[config.mk]
export PLATFORM = ihp-sg13g2
export DESIGN_NAME = dmem_arbiter
export DESIGN_NICKNAME = d
export VERILOG_FILES = /design/src/rtl/dmem_arbiter.sv
export SDC_FILE = /design/constraint.sdc
export NUM_CORES = 1
export LEC_CHECK = 0
export BUFFER_PORTS_ARGS = -buffer_cell sg13g2_buf_2
export CORE_AREA = 25 25 88 91
export DETAILED_ROUTE_END_ITERATION = 6
export DIE_AREA = 0 0 113 116
export GPL_TIMING_DRIVEN = 0
export PLACE_DENSITY_LB_ADDON = 0.12
export SYNTH_ARGS = -nofsm -noshare
export SYNTH_HDL_FRONTEND = slang
export SYNTH_SLANG_ARGS = --single-unit
[constraint.sdc]
create_clock -name clk -period 1.3 [get_ports clk]
set_clock_uncertainty 0.05 [all_clocks]
set_input_delay 0.26 -clock clk [delete_from_list [all_inputs] [get_ports clk]]
set_output_delay 0.26 -clock clk [all_outputs]
set_load 0.01 [all_outputs]
[src/rtl/dmem_arbiter.sv]
// Data memory port arbiter: the CPU load/store path has priority, and the host
// port gets a forced grant after a bounded number of refused cycles.
module dmem_arbiter #(
    parameter int AW         = 8,
    parameter int DW         = 8,
    parameter int STARVE_MAX = 4
) (
    input  logic          clk,
    input  logic          reset,
    input  logic [AW-1:0] cpu_addr,
    input  logic [DW-1:0] cpu_wdata,
    input  logic          cpu_load,
    input  logic          cpu_stor,
    output logic [DW-1:0] cpu_rdata,
    output logic          cpu_stall,
    input  logic          host_req,
    input  logic          host_we,
    input  logic [AW-1:0] host_addr,
    input  logic [DW-1:0] host_wdata,
    output logic          host_gnt,
    output logic [DW-1:0] host_rdata,
    output logic          host_valid,
    output logic [AW-1:0] mem_addr,
    output logic [DW-1:0] mem_wdata,
    output logic          mem_we,
    input  logic [DW-1:0] mem_rdata
);

    localparam logic [3:0] SMAX = 4'(STARVE_MAX);

    logic       cpu_act;
    logic       forced;
    logic       host_rd;
    logic [3:0] starve_cnt;
    logic [3:0] starve_nxt;

    assign cpu_act = cpu_load | cpu_stor;
    assign forced  = (starve_cnt == SMAX);

    // Grant and stall are masked while reset is high so no access escapes.
    assign host_gnt  = ~reset & host_req & (~cpu_act | forced);
    assign cpu_stall = cpu_act & host_gnt;
    assign host_rd   = host_gnt & ~host_we;

    always_comb begin
        mem_addr  = cpu_addr;
        mem_wdata = cpu_wdata;
        mem_we    = 1'b0;
        if (reset) begin
            mem_we = 1'b0;
        end else if (host_gnt) begin
            mem_addr  = host_addr;
            mem_wdata = host_wdata;
            mem_we    = host_we;
        end else begin
            mem_we = cpu_stor & ~cpu_stall;
        end
    end

    assign cpu_rdata = host_gnt ? '0 : mem_rdata;

    // Count consecutive refusals; any grant or withdrawal restarts the count.
    always_comb begin
        starve_nxt = '0;
        if (host_req && !host_gnt) begin
            if (starve_cnt != SMAX) begin
                starve_nxt = starve_cnt + 4'd1;
            end else begin
                starve_nxt = starve_cnt;
            end
        end
    end

    always_ff @(posedge clk or posedge reset) begin
        if (reset) begin
            starve_cnt <= '0;
            host_rdata <= '0;
            host_valid <= 1'b0;
        end else begin
            starve_cnt <= starve_nxt;
            host_valid <= host_rd;
            if (host_rd) begin
                host_rdata <= mem_rdata;
            end
        end
    end

endmodule

# Yosys cells after proc, flatten, opt, wreduce, memory -nomap -nowiden
# Index checks and enable logic that the tools add are counted.
classes:
  n_addsub: 1
  n_eq_ne: 3
  n_mux: 9
  bitwise_logic: 11
  n_reduce_logical: 2
ops:
  columns: ["operator", "n"]
  rows:
  - ["8-bit 2-to-1 mux", 5]
  - ["4-bit 2-to-1 mux", 2]
  - ["1-bit AND", 5]
  - ["4-bit by 1-bit adder with 4-bit output (second input constant)", 1]
  - ["4-bit by 3-bit equality test with 1-bit output (second input constant)", 1]
  - ["4-bit by 3-bit inequality test with 1-bit output (second input constant)", 1]
  - ["1-bit NOT", 4]
  - ["1-bit 2-to-1 mux", 2]
  - ["2-bit by 1-bit inequality test with 1-bit output (second input constant)", 1]
  - ["1-bit bitwise OR", 2]
  - ["1-bit logical AND", 1]
  - ["1-bit logical NOT", 1]
totals:
  ff_bits: 13
  elab_cells: 29

# Depth between registers and ports, before layout
logic_depth:
  ltp_word: 9
  depth_mapped: 5
  ltp_nobuf: 5

# Worst setup path before layout
# Ideal clock, no wire load.
synth_timing:
  kind: "input -> output"
  startpoint: "in cpu_stor"
  endpoint: "out mem_addr[1]"
  t_arrival_ns: 0.919
  required_time_ns: 0.990
  setup_slack_ns: 0.071
  stages: 5
  cell_sequence: "nor2_1 -> a21oi_2 -> nor2_2 -> buf_8 -> mux2_1"
synth_via:
  elab_chain_len: 6
synth_rtl:
  columns: ["item", "line_no", "source"]
  rows:
  - ["from (decl)", "13", "input logic cpu_stor,"]
  - ["1-bit bitwise OR", "37", "assign cpu_act = cpu_load | cpu_stor;"]
  - ["1-bit NOT", "41", "assign host_gnt = ~reset & host_req & (~cpu_act | forced);"]
  - ["1-bit bitwise OR", "41", null]
  - ["1-bit AND", "41", null]
  - ["8-bit 2-to-1 mux", "51", "end else if (host_gnt) begin"]
  - ["8-bit 2-to-1 mux", "49", "if (reset) begin"]
  - ["to (decl)", "23", "output logic [AW-1:0] mem_addr,"]
# No other way between the ends.

# Final worst setup path
layout_timing:
  startpoint: "reg starve_cnt[2]"
  endpoint: "out mem_addr[1]"
layout_via:
  elab_chain_len: 5
layout_rtl:
  columns: ["item", "line_no", "source"]
  rows:
  - ["from (decl)", "34", "logic [3:0] starve_cnt;"]
  - ["from (signal assigned)", "80", "starve_cnt <= starve_nxt;"]
  - ["4-bit by 3-bit equality test with 1-bit output", "38", "assign forced = (starve_cnt == SMAX);"]
  - ["1-bit bitwise OR", "41", null]
  - ["1-bit AND", "41", null]
  - ["8-bit 2-to-1 mux", "51", null]
  - ["8-bit 2-to-1 mux", "49", null]
# No other way between the ends.

==> summary.txt <==
Run status
  • Status: complete, but fails checks
  • Failing checks: negative setup slack

Global routing
  • Total track usage: 5.65%
  • Initial antenna violation count: 0
  • Vias in the first global route: 953
  • Largest net degree at the start of global routing: 9
  • Metal2 Use GR: 15.1%
  • Metal4 usage: 0%
  • Grt Metal3 use: 8.17%
  • Most used routing layer: Metal2
  • Gr ovfl total: 0
  • First-pass GRT wire length: 7630 µm

Layout
  • Final layout net count: 219
  • Most common cell after layout, fill and taps aside: buf_2
  • Most frequent cells in the layout: 84 x buf_2, 19 x mux2_1, 10 x dfrbpq_1, 6 x nor2b_2
  • Fill cells: 209
  • Ant. Diodes: 0
  • Synthesis-to-finish area growth: 74.1%
  • Fraction of layout cells with a size suffix above 1: 65.1%
  • Cell area after layout: 2550 µm²
  • Final core occ: 63.7%

Floorplan
  • Die H: 116 µm
  • DIE WIDTH: 113 µm
  • Site Rows: 17
  • Top Ports: 82
  • Core box area: 4010 µm²
  • Die footprint: 13100 µm²
  • Starting Density: 36.6%
  • Tapcell count: 0

Worst setup path
  • CP max stage cell: dfrbpq_2
  • Crit path kind: reg -> out
  • Crit path capture type: output pin
  • Crit-path max FO: 8
  • Worst Path Arrival: 1.15 ns
  • CP cell instances: nor2b_2, a21oi_2, nor2_2, buf_8, buf_16, mux2_1, buf_2
  • CP max stage delay: 0.21 ns
  • Startpoint class of the critical path: flip-flop
  • Data required, critical path: 0.99 ns

STA
  • Final setup viols: 25
  • Worst-Margin Slew: 0.231 ns
  • Fmax: 686 MHz
  • Max-fanout violation count: 0
  • Final Hold Vio Count: 0
  • Tcrit/Tclk final: 112%
  • RSZ-0062 raised after global routing: yes
  • Max Slew Vio Count: 0
  • Hold Slack: 0.219 ns
  • Max transition margin: 90.8%
  • Fin crit period: 1.46 ns
  • Setup ws final: -0.157 ns
  • TNS Setup: -2.96 ns

Power and ir drop
  • Clock power share: 12.2%
  • Power Internal: 872 µW
  • Lkg Pwr: 0.115 µW
  • Sw Ratio: 21.5%
  • Psw: 239 µW
  • Peak VDD IR: 2.45 mV
  • Comb pwr share: 28.3%
  • Register share of total power: 59.5%
  • Pwr/cell area: 435 nW/µm²

Clocking
  • Worst skew pair latency: 0.18 ns
  • CTS Buffer Depth: 2
  • CTS tree: done
  • # hold bufs at CTS: 0
  • Root Driver: buf_2
  • Htree depth: 1
  • Clock sink total: 13
  • CTS Buf Count: 3
  • Reg clk slew, reported paths: 0.08 ns

Logic synthesis
  • Mapped Area: 1470 µm²
  • Mapped Cells: 75
  • Yosys warnings: 1
  • #FFs+latches synth: 13
  • Syn_area_per_cell: 19.5 µm²
  • Post-synth top area cell: dfrbpq_1
  • Syn nets: 121
  • Synth cell types: 20
  • Area contributors post-synth: dfrbpq_1 43%, mux2_1 24%, mux2_2 6.8%
  • Top-area cell type share of the netlist area: 43.4%
  • Register area share after synthesis: 43.4%

Drt
  • Antenna Violating Nets Remaining: 0
  • DR iter-0 viols: 30
  • Vias per inst: 5.02
  • TritonRoute pass-1 iters: 4
  • Via count: 864
  • DRC viols: 0
  • Final WL: 5320 µm
  • WL/cell: 30.9 µm

Min path
  • Type of the most critical hold path: in -> reg

Place
  • Final HPWL DP: 4560 µm
  • Pre-CTS setup slack: -0.427 ns
  • Gpl congestion: 0.594
  • Placed Area: 2230 µm²
  • IO buf count: 81

Flow run
  • Max-cap violation count: 0
-- synth_stat cells --
library cell  count
nor2_2            1
nand2b_1          3
xnor2_1           1
a21oi_2           1
xor2_1            2
nor2b_2           1
dfrbpq_1         13
o21ai_1           2
nor2_1            6
a21oi_1           1
nand3_1           2
buf_8             2
nand2_1           2
nor2b_1           9
mux2_2            5
inv_1             1
mux2_1           19
nor3_1            2
inv_2             1
a21o_1            1
-- power groups by stage --
stage	Sequential, µW	Clock [µW]	Combinational, µW
after detailed placement	669	0	288
after floorplan	679	0	114
after global routing	667	159	343
after global placement	666	0	282
final	662	135	315
after CTS	661	134	312
-- layer usage --
layer,wire length (µm),vias up
Metal2,3150,397
Metal1,-,465
Metal4,3,0
Metal3,2160,2
Metal5,0,-
-- stage by stage --
stage	std cells	total power, µW
detailed placement	160	957
CTS	172	1110
floorplan	75	792
global placement	156	948
finish	172	1110
global route	172	1170
-- critical path: cells and delay by family, from the launching register on --
kind            cells  cell delay (ns)
flops               1             0.21
mux                 1             0.16
simple gates        2             0.24
buf+inv             3             0.27
compound gates      1             0.09
-- kinds of logic (layout without fill, tap and decap cells) --
family,Yosys count,after routing,share of synthesized area (%)
multiplexers,24,24,30.3
XOR/XNOR,3,3,2.97
AND/OR/NAND/NOR,26,26,15.5
AO/OA/AOI/OAI,5,5,3.71
flip-flops,13,13,43.4
buffers and inverters,4,101,4.08
-- state kept, by name (all words and copies together) (netlist names) --
signal and count:
host_rdata 8, starve_cnt 4, host_valid 1
-- final timing paths --
kind	slack (ns)	end	start	cells after the start
max in group asynchronous	0.66	host_rdata[3]$_DFFE_PP0P_	reset	3
setup / recovery	-0.16	mem_addr[1]	starve_cnt[2]$_DFFE_PP0P_	7
setup reg to reg	0.18	host_rdata[3]$_DFFE_PP0P_	starve_cnt[2]$_DFFE_PP0P_	6
hold reg to reg	0.28	starve_cnt[0]$_DFFE_PP0P_	starve_cnt[0]$_DFFE_PP0P_	1
min in group asynchronous	0.44	host_rdata[4]$_DFFE_PP0P_	reset	3
hold / removal	0.22	host_rdata[0]$_DFFE_PP0P_	mem_rdata[0]	2
-- area by class of cell --
class | count | area [µm²] | share of cell area [%]
Buffer | 1 | 23.6 | 0.924
Timing Repair Buffer | 94 | 1050 | 41.0
Inverter | 2 | 12.7 | 0.498
Clock buffer | 3 | 27.2 | 1.07
Multi-Input combinational cell | 58 | 795 | 31.1
Sequential cell | 13 | 642 | 25.2
Clock inverter | 1 | 5.44 | 0.213
-- timing repair --
| item | 4_1_cts | 5_1_grt |
|---|---|---|
| resized for setup | 24 | 10 |
| pin swaps | 2 | 0 |
| setup buffers | 9 | 1 |
| endpoints found under the setup margin | 26 | 28 |
Power figures use the tool's default switching activity.
